`src/rtl/seq_det_pkg.sv`:
```
// Shared constants and helpers for the parametrised serial pattern detector.
package seq_det_pkg;

  localparam logic [6:0] DEF_PAT7 = 7'b0111110;

  // Width needed to hold a fill count in the range 0..n.
  function automatic int fill_w(input int n);
    return $clog2(n + 1);
  endfunction

endpackage

```
`src/rtl/seq_det_hist.sv`:
```
// History shift register plus saturating fill counter for seq_detector_param.
// hist_next/fill_next are the post-shift values so the parent can compare them this cycle.
module seq_det_hist
  import seq_det_pkg::*;
#(
  parameter int N = 7,
  localparam int FW = fill_w(N)
) (
  input  logic          clk,
  input  logic          rst,
  input  logic          shift,
  input  logic          bit_in,
  input  logic          clr,
  output logic [N-1:0]  hist_next,
  output logic [FW-1:0] fill_next,
  output logic [N-1:0]  hist,
  output logic [FW-1:0] fill
);

  always_comb begin
    hist_next = hist;
    fill_next = fill;
    if (shift) begin
      hist_next = {hist[N-2:0], bit_in};
      if (fill != FW'(N)) fill_next = fill + FW'(1);
    end
  end

  // clr invalidates the history without touching its contents.
  always_ff @(posedge clk or posedge rst) begin
    if (rst) begin
      hist <= '0;
      fill <= '0;
    end else begin
      hist <= hist_next;
      fill <= clr ? '0 : fill_next;
    end
  end

endmodule

```
`src/rtl/seq_detector_param.sv`:
```
// Serial pattern detector with runtime pattern/mask and registered Moore match flag w.
// Define SEQDET_COUNT_EN to add the saturating match counter and its count port.
module seq_detector_param
  import seq_det_pkg::*;
#(
  parameter int             N        = 7,
  parameter logic [N-1:0]   DEF_PAT  = N'(DEF_PAT7),
  parameter logic [N-1:0]   DEF_MASK = {N{1'b1}},
  parameter int             CNT_W    = 8
) (
  input  logic             clk,
  input  logic             rst,
  input  logic             en,
  input  logic             j,
  input  logic             load,
  input  logic [N-1:0]     pat_in,
  input  logic [N-1:0]     mask_in,
  input  logic             overlap,
  output logic             w
`ifdef SEQDET_COUNT_EN
  ,
  output logic [CNT_W-1:0] count
`endif
);

  localparam int FW = fill_w(N);

  logic [N-1:0]  pat;
  logic [N-1:0]  mask;
  logic [N-1:0]  hist_next;
  logic [FW-1:0] fill_next;
  logic [N-1:0]  hist;
  logic [FW-1:0] fill;
  logic          shift;
  logic          match;
  logic          clr;

  // load wins over en, so a bit presented with load is never shifted in.
  assign shift = en & ~load;
  assign match = shift && (((hist_next ^ pat) & mask) == '0) && (fill_next == FW'(N));
  assign clr   = load | (match & ~overlap);

  seq_det_hist #(.N(N)) u_hist (
    .clk       (clk),
    .rst       (rst),
    .shift     (shift),
    .bit_in    (j),
    .clr       (clr),
    .hist_next (hist_next),
    .fill_next (fill_next),
    .hist      (hist),
    .fill      (fill)
  );

  always_ff @(posedge clk or posedge rst) begin
    if (rst) begin
      pat  <= DEF_PAT;
      mask <= DEF_MASK;
      w    <= 1'b0;
    end else begin
      w <= match;
      if (load) begin
        pat  <= pat_in;
        mask <= mask_in;
      end
    end
  end

`ifdef SEQDET_COUNT_EN
  always_ff @(posedge clk or posedge rst) begin
    if (rst) begin
      count <= '0;
    end else if (match && (count != {CNT_W{1'b1}})) begin
      count <= count + CNT_W'(1);
    end
  end
`endif

endmodule
```
`config.mk`:
```
export PLATFORM = asap7
export DESIGN_NAME = seq_detector_param
export DESIGN_NICKNAME = d
export VERILOG_FILES = /design/src/rtl/seq_det_pkg.sv /design/src/rtl/seq_det_hist.sv /design/src/rtl/seq_detector_param.sv
export SDC_FILE = /design/constraint.sdc
export NUM_CORES = 1
export LEC_CHECK = 0
export BUFFER_PORTS_ARGS = -buffer_cell BUFx4_ASAP7_75t_R
export CORE_ASPECT_RATIO = 1.4
export CORE_MARGIN = 1
export CORE_UTILIZATION = 50
export CORNER = BC
export CTS_BUF_LIST = BUFx2_ASAP7_75t_R
export DETAILED_ROUTE_END_ITERATION = 12
export PLACE_DENSITY_LB_ADDON = 0.08
export SYNTH_ARGS = -nofsm -noshare
export SYNTH_HDL_FRONTEND = slang
export SYNTH_HIERARCHICAL = 1
export SYNTH_MINIMUM_KEEP_SIZE = 0
export SYNTH_SLANG_ARGS = --single-unit
```
`constraint.sdc`:
```
# times in ps, capacitances in fF
create_clock -name clk -period 750 [get_ports clk]
set_clock_uncertainty 20 [all_clocks]
set_input_delay 112.5 -clock clk [delete_from_list [all_inputs] [get_ports clk]]
set_output_delay 112.5 -clock clk [all_outputs]
set_load 2 [all_outputs]
```
Word-level counts from Yosys, hierarchy flattened --
Index checks and enable logic that the tools add are counted.
Word-level totals: register bits 25, input port bits 20, output and inout bits 1
Operators by class: add/sub/neg operators 1, eq/ne operators 2, muxes and demuxes 4, bitwise gates (word level) 7, reductions and logical operators 3
Operator list (number):
- 2-to-1 mux 3 bit | 3
- AND 7 bit | 1
- zero test 7 bit | 1
- 2-to-1 mux 7 bit | 1
- XOR 7 bit | 1
- adder 3 x 1 -> 3 bit (second input constant) | 1
- equality test 3 bit (second input constant) | 1
- inequality test 3 bit (second input constant) | 1
- AND 1 bit | 2
- logical AND 1 bit | 2
- NOT 1 bit | 2
- bitwise OR 1 bit | 1

Longest topological paths before layout --
Gate-level depths: netlist of run 1.
depth in word-level cells 11, depth in mapped cells 14

Modules after synthesis --
Netlist of run 1, hierarchy kept.
Modules (own cells, without submodules):
- seq_detector_param | instances 1, cells an instance 67, area each 11.081 um2
- seq_det_hist | instances 1, cells an instance 51, area each 7.261 um2

Least setup slack after synthesis of run 1 --
No wires, ideal clock.
path kind input port to flip-flop, start input port load, end register u_hist.fill[0], arrival time 340.4 ps, required time 715.2 ps, path slack 374.8 ps, stages on the path 14, path buffers 4, cell sequence INVx1 BUFx3 BUFx3 AND2x2 BUFx6f BUFx6f NAND2x1 OA21x2 XOR2x2 OA22x2 OA211x2 AO31x2 INVx1 OA211x2
Between the ends: word-level cells in the longest chain between the ends 11, elaborated cells between the ends (all ways) 13, those cells by class eq/ne (1); mux (3); bitwise (6); reduce/logical (3)
Ends and longest elaborated chain:
- start, declared | RTL line seq_detector_param.sv:15 | input logic load,
- NOT 1 bit | RTL line seq_detector_param.sv:39 | assign shift = en & ~load;
- AND 1 bit | RTL line seq_detector_param.sv:39
- net shift | RTL line seq_detector_param.sv:34 | logic shift;
- 2-to-1 mux 7 bit | RTL line seq_det_hist.sv:23 | if (shift) begin
- net hist_next[3] | RTL line seq_detector_param.sv:30 | logic [N-1:0] hist_next;
- XOR 7 bit | RTL line seq_detector_param.sv:40 | assign match = shift && (((hist_next ^ pat) & mask) == '0) && (fill_next == FW'(N));
- AND 7 bit | RTL line seq_detector_param.sv:40
- zero test 7 bit | RTL line seq_detector_param.sv:40
- logical AND 1 bit (2 in series) | RTL line seq_detector_param.sv:40
- AND 1 bit | RTL line seq_detector_param.sv:41 | assign clr = load | (match & ~overlap);
- bitwise OR 1 bit | RTL line seq_detector_param.sv:41
- net clr | RTL line seq_detector_param.sv:36 | logic clr;
- 2-to-1 mux 3 bit | RTL line seq_det_hist.sv:36 | fill <= clr ? '0 : fill_next;
- end signal, assigned | RTL line seq_det_hist.sv:36
- end, declared | RTL line seq_det_hist.sv:17 | output logic [FW-1:0] fill
The timed path passes the listed nets, and every way through them passes these cells. A chain may end at the register's enable or synchronous reset.

Worst setup path after layout of run 1 --
Ends and elaborated chain as after synthesis.

==> impl_metrics.env, run 1 <==
export IMPL_cts_resized=0
export IMPL_areaGrowthSynthToFinish_pct=23.5
export IMPL_slew_viol_final=0
export IMPL_die_h_um=9.17
export IMPL_ff2ff_setup_slack_ps=511
export IMPL_cts_tree="done"
export IMPL_r2r_cells=8
export IMPL_p_per_area_nw_per_um2=4490
export IMPL_numCtsBuffers=3
export IMPL_route_m4_wl_um=15
export IMPL_yosys_top_cells_count="25 x DFFASRHQNx1, 22 x NAND2x1, 22 x OA21x2"
export IMPL_setup_tns_ps=0
export IMPL_num_rows=26
export IMPL_synth_flop_cell="DFFASRHQNx1"
export IMPL_period_share_pct=53.8
export IMPL_wl_per_cell_um=1.30
export IMPL_dr_pass1_iters=2
export IMPL_ys_seq_elements=25
export IMPL_io_pins=21
export IMPL_power_leakage_uw=0.0107
export IMPL_path_class="input pin to flop"
export IMPL_fin_crit_ps=403
export IMPL_syn_area_um2=18.3
export IMPL_final_cells=212
export IMPL_start_util_pct=51.5
export IMPL_synth_most_common_cell="DFFASRHQNx1"
export IMPL_drt_iter0_markers=16
export IMPL_worstMarginPinSlew_ps=183
export IMPL_rr_startpoint="u_hist/fill[1]"
export IMPL_start_kind="input pin"
export IMPL_hp_start="mask[1]"
export IMPL_relSlewSlack_pct=42.9
export IMPL_place_hpwl_um=223
export IMPL_arrival_ps=407
export IMPL_drc_errors=0
export IMPL_wl_m2_um=97
export IMPL_wl_um=275
export IMPL_ys_types=25
export IMPL_clk_pin_slew_ps=30
export IMPL_irDropWorstVdd_mv=1.64
export IMPL_cp_end_kind="flop"
export IMPL_grt_max_degree=31
export IMPL_die_width_um=7.12
export IMPL_via_per_inst=5.24
export IMPL_drive_gt1_share_pct=41.9
export IMPL_yosysSeqAreaShare_pct=51.7
export IMPL_avgSynthCellArea_um2=0.155
export IMPL_grt_pass1_wl_um=482
export IMPL_setup_viol=0
export IMPL_yosysWarnings=33
export IMPL_synth_top_cell_area_share_pct=51.7
export IMPL_hold_viol_final=0
export IMPL_vias=1111
export IMPL_syn_inst=118
export IMPL_dp_cells=208
export IMPL_die_area_um2=65.2
export IMPL_cp_required_ps=754
export IMPL_synth_area_leaders="DFFASRHQNx1 52%, OA21x2 12%, NAND2x1 10%, XOR2x2 5.2%, INVx1 3.3%"
export IMPL_fmax_mhz=2480
export IMPL_drtAntennaViolNets=0
export IMPL_worst_path_max_fanout=30
export IMPL_async_reset_ff_share_pct=100
export IMPL_min_to="mask[1]"
export IMPL_clockBufferDepth=2
export IMPL_hold_path_depth=2
export IMPL_reg2reg_to="u_hist/fill[0]"
export IMPL_grt_pass1_vias=1122
export IMPL_hold_path_class="flop to flop"
export IMPL_antennaDiodeCount=0
export IMPL_gr_total_overflow=0
export IMPL_core_area_um2=35.6
export IMPL_portBuffers=20
export IMPL_clock_latency_ps=36
export IMPL_cts_root_buf="BUFx2"
export IMPL_rsz0062_at_grt="no"
export IMPL_status="finished, final reports clean"
export IMPL_yosysTopAreaCell="DFFASRHQNx1"
export IMPL_clock_sinks=25
export IMPL_grt_total_usage_pct=5.66
export IMPL_maxCapViolCount=0
export IMPL_cts_setup_buffers=0
export IMPL_gp_congestion=0.513
export IMPL_htree_levels=1
export IMPL_m3_length_um=145
export IMPL_cts_hold_buf=0
export IMPL_nets=181
-- per-stage QoR --
stage	setup WS, ps	area (µm²)	util, %	power [µW]	hold WS (ps)
after floorplan	375	19.3	-	76.2	24.6
after global placement	309	22.4	62.8	80.9	26.4
after detailed placement	304	22.4	62.8	81.2	27.2
after CTS	342	22.7	63.6	102	28.2
after global routing	335	22.7	63.6	105	29.1
final	347	22.7	63.6	102	27.7
-- cell families (layout without fill, tap and decap cells) --
logic type	Yosys count	count (layout)	synth area share (%)
buffers and inverters	22	41	7.47
AOI/OAI and AO/OA	31	31	19.1
and+or+nand+nor	31	31	15.1
xor gates and xnor gates	7	7	6.20
DFF	25	25	51.7
other	2	25	0.477
-- power breakdown --
part	switching, µW	internal [µW]
Sequential	4.13	47.2
Combinational	11.4	17.0
Clock	14.7	7.18
Total	30.2	71.4
-- layer usage --
metal  GRT usage, %  up-vias  share of wire, %
M7                0        -                 0
M6                0        0                 0
M5             3.01        0               5.8
M4             1.75       17               5.5
M3             11.2       42                53
M2             11.8      621                35
M1                -      431                 -
-- sequential cells by signal, indices dropped and copies added (netlist names) --
signal,count
pat,7
mask,7
u_hist/hist,7
w,1
u_hist/fill,3
-- worst max path at each step --
stage,from,endpoint,slack [ps],cells after the start
floorplan,load,u_hist/fill[0],375,14
global placement,load,u_hist/fill[0],309,11
detailed placement,load,u_hist/fill[0],304,11
CTS,load,u_hist/fill[0],342,11
global route,load,u_hist/fill[0],335,11
finish,load,u_hist/fill[0],347,11
-- placed cells by master (no fill, tap or decap) --
| master | n |
|---|---|
| XOR2x1 | 1 |
| OA211x2 | 3 |
| BUFx4 | 20 |
| INVx4 | 1 |
| AND5x1 | 1 |
| INVx1 | 14 |
| BUFx2 | 4 |
| AO21x1 | 1 |
| AND3x1 | 1 |
| DFFASRHQNx1 | 25 |
| TIEHIx1 | 25 |
| XOR2x2 | 6 |
| INVx3 | 1 |
| INVx2 | 1 |
| AOI211x1 | 1 |
| OA21x2 | 22 |
| AOI21x1 | 1 |
| AND2x2 | 3 |
| NOR2x1 | 1 |
| NAND2x1 | 22 |
| AO31x2 | 1 |
| AND4x2 | 1 |
| OA22x2 | 2 |
| OR2x2 | 2 |
-- critical path, cell delays in order --
cell	delay, ps
BUFx4	15
INVx1	62
AND2x2	61
AND2x2	25
AO21x1	19
XOR2x2	20
OA22x2	16
OA211x2	28
AO31x2	17
INVx1	8
OA211x2	20
-- layout make-up --
cell class	count	area (µm²)
Multi-Input combinational cell	69	7.41
Tap cell	52	1.52
Clock buffer	4	0.292
Sequential cell	25	9.48
Timing Repair Buffer	20	2.04
Inverter	17	0.831
Tie cell	25	1.09
Fill cell	208	13.0
(Power assumes the default switching activity.)
==> run 2: changes to the inputs <==
ABC_AREA = 1   (was not set)
clock period = 390 ps   (was 750 ps; I/O delays follow)
==> run 2 against run 1 <==
First-iteration DRC count is 19% higher. Sequential power grew 83%. Sequential cell count did not move. Register-to-register slack got worse by 340 ps. Area after synthesis is 6.6% higher. Design area increased by 4.7%. Non-clock buffer count is the same. Clock power increased by 88%. Worst hold slack worse by 11 ps. Sequential share of layout area fell by 1.9 points. Critical path type unchanged. Highest routed layer unchanged.
==> impl_metrics.env, run 2 <==
export IMPL_worst_path_max_fanout=29
export IMPL_critPathMostFrequentCell="NAND2x1"
export IMPL_crit_buf_inv=4
export IMPL_syn_area_um2=19.6
export IMPL_wl_um=259
export IMPL_die_h_um=9.40
export IMPL_place_hpwl_um=214
export IMPL_wl_per_cell_um=1.10
export IMPL_die_width_um=7.28
export IMPL_core_area_um2=38.2
export IMPL_cts_root_buf="BUFx2"
export IMPL_p_clk_share_pct=21.3
export IMPL_htree_levels=1
export IMPL_clk_pin_slew_ps=28
export IMPL_dp_cells=231
export IMPL_cp_required_ps=392
export IMPL_switchingPower_uw=66.5
export IMPL_num_rows=27
export IMPL_drtAntennaViolNets=0
export IMPL_grtUsagem4_pct=1.82
export IMPL_cts_tree="done"
export IMPL_dr_pass1_iters=2
export IMPL_rsz0062_at_grt="no"
export IMPL_critical_path_max_stage_delay_ps=46
export IMPL_final_common_cell="NOR2x1"
export IMPL_status="finished, final reports clean"
export IMPL_largestRegisters="mask (7), pat (7), u_hist/hist (7)"
export IMPL_slew_viol_final=0
export IMPL_p_sw_share_pct=34.4
export IMPL_setup_viol=0
export IMPL_p_per_area_nw_per_um2=8150
export IMPL_utilization_pct=62.1
export IMPL_hold_viol_final=0
export IMPL_relSlewSlack_pct=61.9
export IMPL_power_frac_comb_pct=29.9
export IMPL_top_usage_layer="M2"
export IMPL_gp_congestion=0.510
export IMPL_cts_hold_buf=0
export IMPL_hold_path_class="input pin to asynchronous set/reset pin"
export IMPL_start_kind="input pin"
export IMPL_cts_resized=0
export IMPL_drc_errors=0
export IMPL_via_per_inst=4.80
export IMPL_vias=1129
export IMPL_fmax_mhz=3400
export IMPL_areaGrowthSynthToFinish_pct=21.3
export IMPL_clock_latency_ps=36
export IMPL_m3_usage_pct=10.2
export IMPL_power_leakage_uw=0.0102
export IMPL_grt_pass1_vias=1170
export IMPL_crit_family="buffers and inverters"
export IMPL_portBuffers=20
export IMPL_grt_use_m2_pct=11.7
export IMPL_p_int_uw=127
export IMPL_worstMarginPinSlew_ps=122
export IMPL_nets=202
export IMPL_final_cells=235
export IMPL_mostFrequentLayoutCells="27 x NOR2x1, 25 x DFFASRHQNx1, 25 x TIEHIx1"
export IMPL_numCtsBuffers=3
export IMPL_slowest_stage="INVx1"
export IMPL_maxCapViolCount=0
export IMPL_drive_gt1_share_pct=18.2
export IMPL_irDropWorstVdd_mv=2.92
export IMPL_path_class="input pin to flop"
export IMPL_avgSynthCellArea_um2=0.141
export IMPL_cp_cell_sequence="BUFx4, INVx3, NAND2x1, INVx1, INVx5, NOR2x2, NAND2x1, NAND2x1, NAND3x1, NOR2x1, NAND2x1, NOR2x1, NAND2x1, OAI21x1, AOI21x1"
export IMPL_drt_iter0_markers=19
export IMPL_fin_crit_ps=294
export IMPL_cp_end_kind="flop"
export IMPL_gr_total_overflow=0
export IMPL_place_area_um2=23.4
export IMPL_io_pins=21
export IMPL_setup_tns_ps=0
export IMPL_syn_inst=139
export IMPL_arrival_ps=296
export IMPL_yosysWarnings=33
export IMPL_antennaDiodeCount=0
export IMPL_grt_pass1_wl_um=470
export IMPL_seqPwrFrac_pct=48.8
export IMPL_postLayoutCellArea_um2=23.7
export IMPL_grt_max_degree=30
export IMPL_start_util_pct=51.2
export IMPL_clock_sinks=25
export IMPL_grt_total_usage_pct=5.45
export IMPL_die_area_um2=68.5
export IMPL_cts_setup_buffers=0
export IMPL_period_share_pct=75.4
export IMPL_clockBufferDepth=2
==> run 2: changes by cell type in the layout (fill, tap and decap cells not counted), moves of 3 or more <==
cell     previous run  this run
OA21x2             22         0
XNOR2x1             0         5
OA211x2             3         0
AO21x2              0         3
OAI21x1             0         4
INVx1              14        20
XOR2x2              6         0
AO21x1              1        18
NOR2x1              1        27
==> run 2: power groups by stage <==
stage / Clock, µW / Sequential (µW) / Combinational (µW)
detailed placement: 0 / 96.8 / 57.9
finish: 41.2 / 94.3 / 57.8
global placement: 0 / 96.5 / 57.3
CTS: 42.7 / 94.5 / 58.2
global route: 45.0 / 95.0 / 61.1
floorplan: 0 / 96.0 / 50.1
==> run 2: worst register-to-register path, stage by stage, from the launching register on <==
cell	delay (ps)
DFFASRHQNx1	62
NOR2x2	17
NAND2x1	15
NAND2x1	10
NAND3x1	15
NOR2x1	10
NAND2x1	10
NOR2x1	9
NAND2x1	12
OAI21x1	15
AOI21x1	12
==> run 2: per-stage QoR <==
step | setup slack (ps) | hold WS, ps | total power, µW
floorplan | 140 | 26.0 | 146
global placement | 60.2 | 27.7 | 154
detailed placement | 54.1 | 29.2 | 155
CTS | 92.7 | 15.5 | 195
global route | 77.8 | 14.0 | 201
finish | 96.0 | 16.3 | 193
==> run 2: routing by layer <==
metal | vias up | wire length (µm)
M1 | 465 | -
M2 | 610 | 94
M3 | 38 | 130
M4 | 16 | 15
M5 | 0 | 19
M6 | 0 | 0
M7 | - | 0
==> run 2: final timing paths <==
kind	from	to	slack (ps)	depth (start not counted)
setup / recovery	load	u_hist/fill[2]	96	15
hold / removal	rst	u_hist/hist[4]	16	2
setup reg to reg	u_hist/fill[0]	u_hist/fill[2]	173	10
hold reg to reg	u_hist/fill[2]	u_hist/fill[2]	29	1
max in group asynchronous	rst	pat[1]	268	2
min in group clk	mask_in[1]	mask[1]	16	2
==> run 2: area by class of cell <==
cell class,instances,area (µm²)
fillers,237,14.5
flip-flops and latches,25,9.48
multi-input cells,83,8.08
repair buffers,20,2.04
well taps,54,1.57
inverters,24,1.17
tie cells,25,1.09
clock buffers,4,0.292
==> run 3: changes to the inputs <==
clock period = 240 ps   (was 390 ps; I/O delays follow)
==> run 3 against run 2 <==
Register-to-register slack lost 150 ps. Power grew 69%. Sequential share of layout area fell by 3.1 points. Largest power group unchanged.
==> impl_metrics.env, run 3 (synthesis gave the netlist of run 2 again) <==
export IMPL_cts_hold_buf=17
export IMPL_fmax_mhz=4580
export IMPL_p_per_area_nw_per_um2=12700
export IMPL_place_area_um2=24.2
export IMPL_die_area_um2=68.5
export IMPL_crit_family="simple AND/OR/NAND/NOR gates"
export IMPL_cts_tree="done"
export IMPL_arrival_ps=222
export IMPL_final_common_cell="NOR2x1"
export IMPL_drive_gt1_share_pct=28.2
export IMPL_status="finished, final reports clean"
export IMPL_path_class="input pin to flop"
export IMPL_route_m4_wl_um=18
export IMPL_cts_resized=0
export IMPL_core_area_um2=38.2
export IMPL_power_leakage_uw=0.0118
export IMPL_fin_crit_ps=218
export IMPL_critical_path_max_stage_delay_ps=20
export IMPL_holdWs_ps=2.24
export IMPL_clockBufferDepth=2
export IMPL_crit_buf_inv=5
export IMPL_die_width_um=7.28
export IMPL_largestRegisters="mask (7), pat (7), u_hist/hist (7)"
export IMPL_m3_length_um=144
export IMPL_irDropWorstVdd_mv=4.75
export IMPL_mostFrequentLayoutCells="27 x NOR2x1, 25 x DFFASRHQNx1, 25 x TIEHIx1"
export IMPL_num_rows=27
export IMPL_critPathMostFrequentCell="NAND2x1"
export IMPL_grt_max_degree=29
export IMPL_drtAntennaViolNets=0
export IMPL_highest_layer="M5"
export IMPL_totalPowerFinal_uw=327
export IMPL_worst_path_max_fanout=16
export IMPL_rsz0062_at_grt="no"
export IMPL_period_share_pct=90.9
export IMPL_vias=1231
export IMPL_slew_viol_final=0
export IMPL_clock_sinks=25
export IMPL_io_pins=21
export IMPL_wl_um=280
export IMPL_grt_pass1_vias=1265
export IMPL_via_per_inst=4.73
export IMPL_htree_levels=1
export IMPL_wl_per_cell_um=1.08
export IMPL_relSlewSlack_pct=62.7
export IMPL_setup_viol=0
export IMPL_clock_latency_ps=38
export IMPL_cp_required_ps=244
export IMPL_cts_root_buf="BUFx2"
export IMPL_drc_errors=0
export IMPL_cp_end_kind="flop"
export IMPL_grt_pass1_wl_um=504
export IMPL_worstMarginPinSlew_ps=119
export IMPL_cp_cell_sequence="BUFx4, INVx3, NAND2x1, INVx1, BUFx6f, INVx5, NOR2x2, NAND2x1, NAND2x1, NAND3x1, NOR2x1, NAND2x1, NOR2x1, NAND2x1, OAI21x1, AOI21x1"
export IMPL_die_h_um=9.40
export IMPL_start_util_pct=51.2
export IMPL_gp_congestion=0.506
export IMPL_areaGrowthSynthToFinish_pct=31.6
export IMPL_cts_setup_buffers=0
export IMPL_hold_path_class="input pin to asynchronous set/reset pin"
export IMPL_rr_startpoint="u_hist/fill[0]"
export IMPL_numCtsBuffers=3
export IMPL_worstSetupStartpoint="load"
export IMPL_maxCapViolCount=0
export IMPL_gr_total_overflow=0
export IMPL_slowest_stage="BUFx6f"
export IMPL_antennaDiodeCount=0
export IMPL_hold_viol_final=0
export IMPL_clk_pin_slew_ps=33
export IMPL_drt_iter0_markers=13
export IMPL_grt_total_usage_pct=5.79
export IMPL_wl_m2_um=94
export IMPL_dr_pass1_iters=2
export IMPL_start_kind="input pin"
export IMPL_nets=227
export IMPL_portBuffers=20
export IMPL_postLayoutCellArea_um2=25.7
export IMPL_place_hpwl_um=226
==> run 3: changes by cell type in the layout (fill, tap and decap cells not counted) <==
cell    change
BUFx2      +16
BUFx3       +7
BUFx6f      +1
INVx4       +1
==> run 3: worst paths after layout <==
kind	depth (start not counted)	to	slack (ps)
setup / recovery	16	u_hist/fill[2]	22
hold / removal	3	u_hist/hist[2]	2
setup reg to reg	10	u_hist/fill[2]	22
hold reg to reg	2	mask[0]	30
max in group asynchronous	3	mask[1]	130
min in group clk	3	pat[2]	3
==> run 3: final cells by class <==
class                   instances  area, µm²
repair buffers                 45       4.04
clock buffers                   3      0.219
tie cells                      25       1.09
clock inverters                 1     0.0875
multi-input cells              83       8.08
well taps                      54       1.57
fillers                       221       12.5
inverters                      24       1.17
flip-flops and latches         25       9.48
==> run 3: per-stage QoR <==
stage | cells | worst slack (ps) | setup TNS (ps) | utilization (%)
3_3_place_gp | 239 | -12.1 | -33.9 | 63.3
2_1_floorplan | 162 | 12.5 | 0 | -
4_1_cts | 260 | 21.7 | 0 | 67.4
3_5_place_dp | 239 | -17.3 | -48.2 | 63.3
6_report | 260 | 21.8 | 0 | 67.4
5_1_grt | 260 | 13.2 | 0 | 67.4
==> run 3: power by group <==
part           total [µW]  internal [µW]  switching [µW]
combinational         104           52.6            51.2
sequential            153            139            14.8
clock                70.2           20.2            50.0
total                 327            211             116
==> run 3: worst min-delay path, delay by kind of cell <==
family,cells,cell delay (ps)
buf+inv,3,52
==> run 3: routing by layer <==
metal | GRT usage (%) | vias to the layer above
M1 | - | 516
M2 | 11.1 | 657
M6 | 0 | 0
M5 | 3.60 | 0
M4 | 1.95 | 16
M3 | 11.7 | 42
M7 | 0 | -
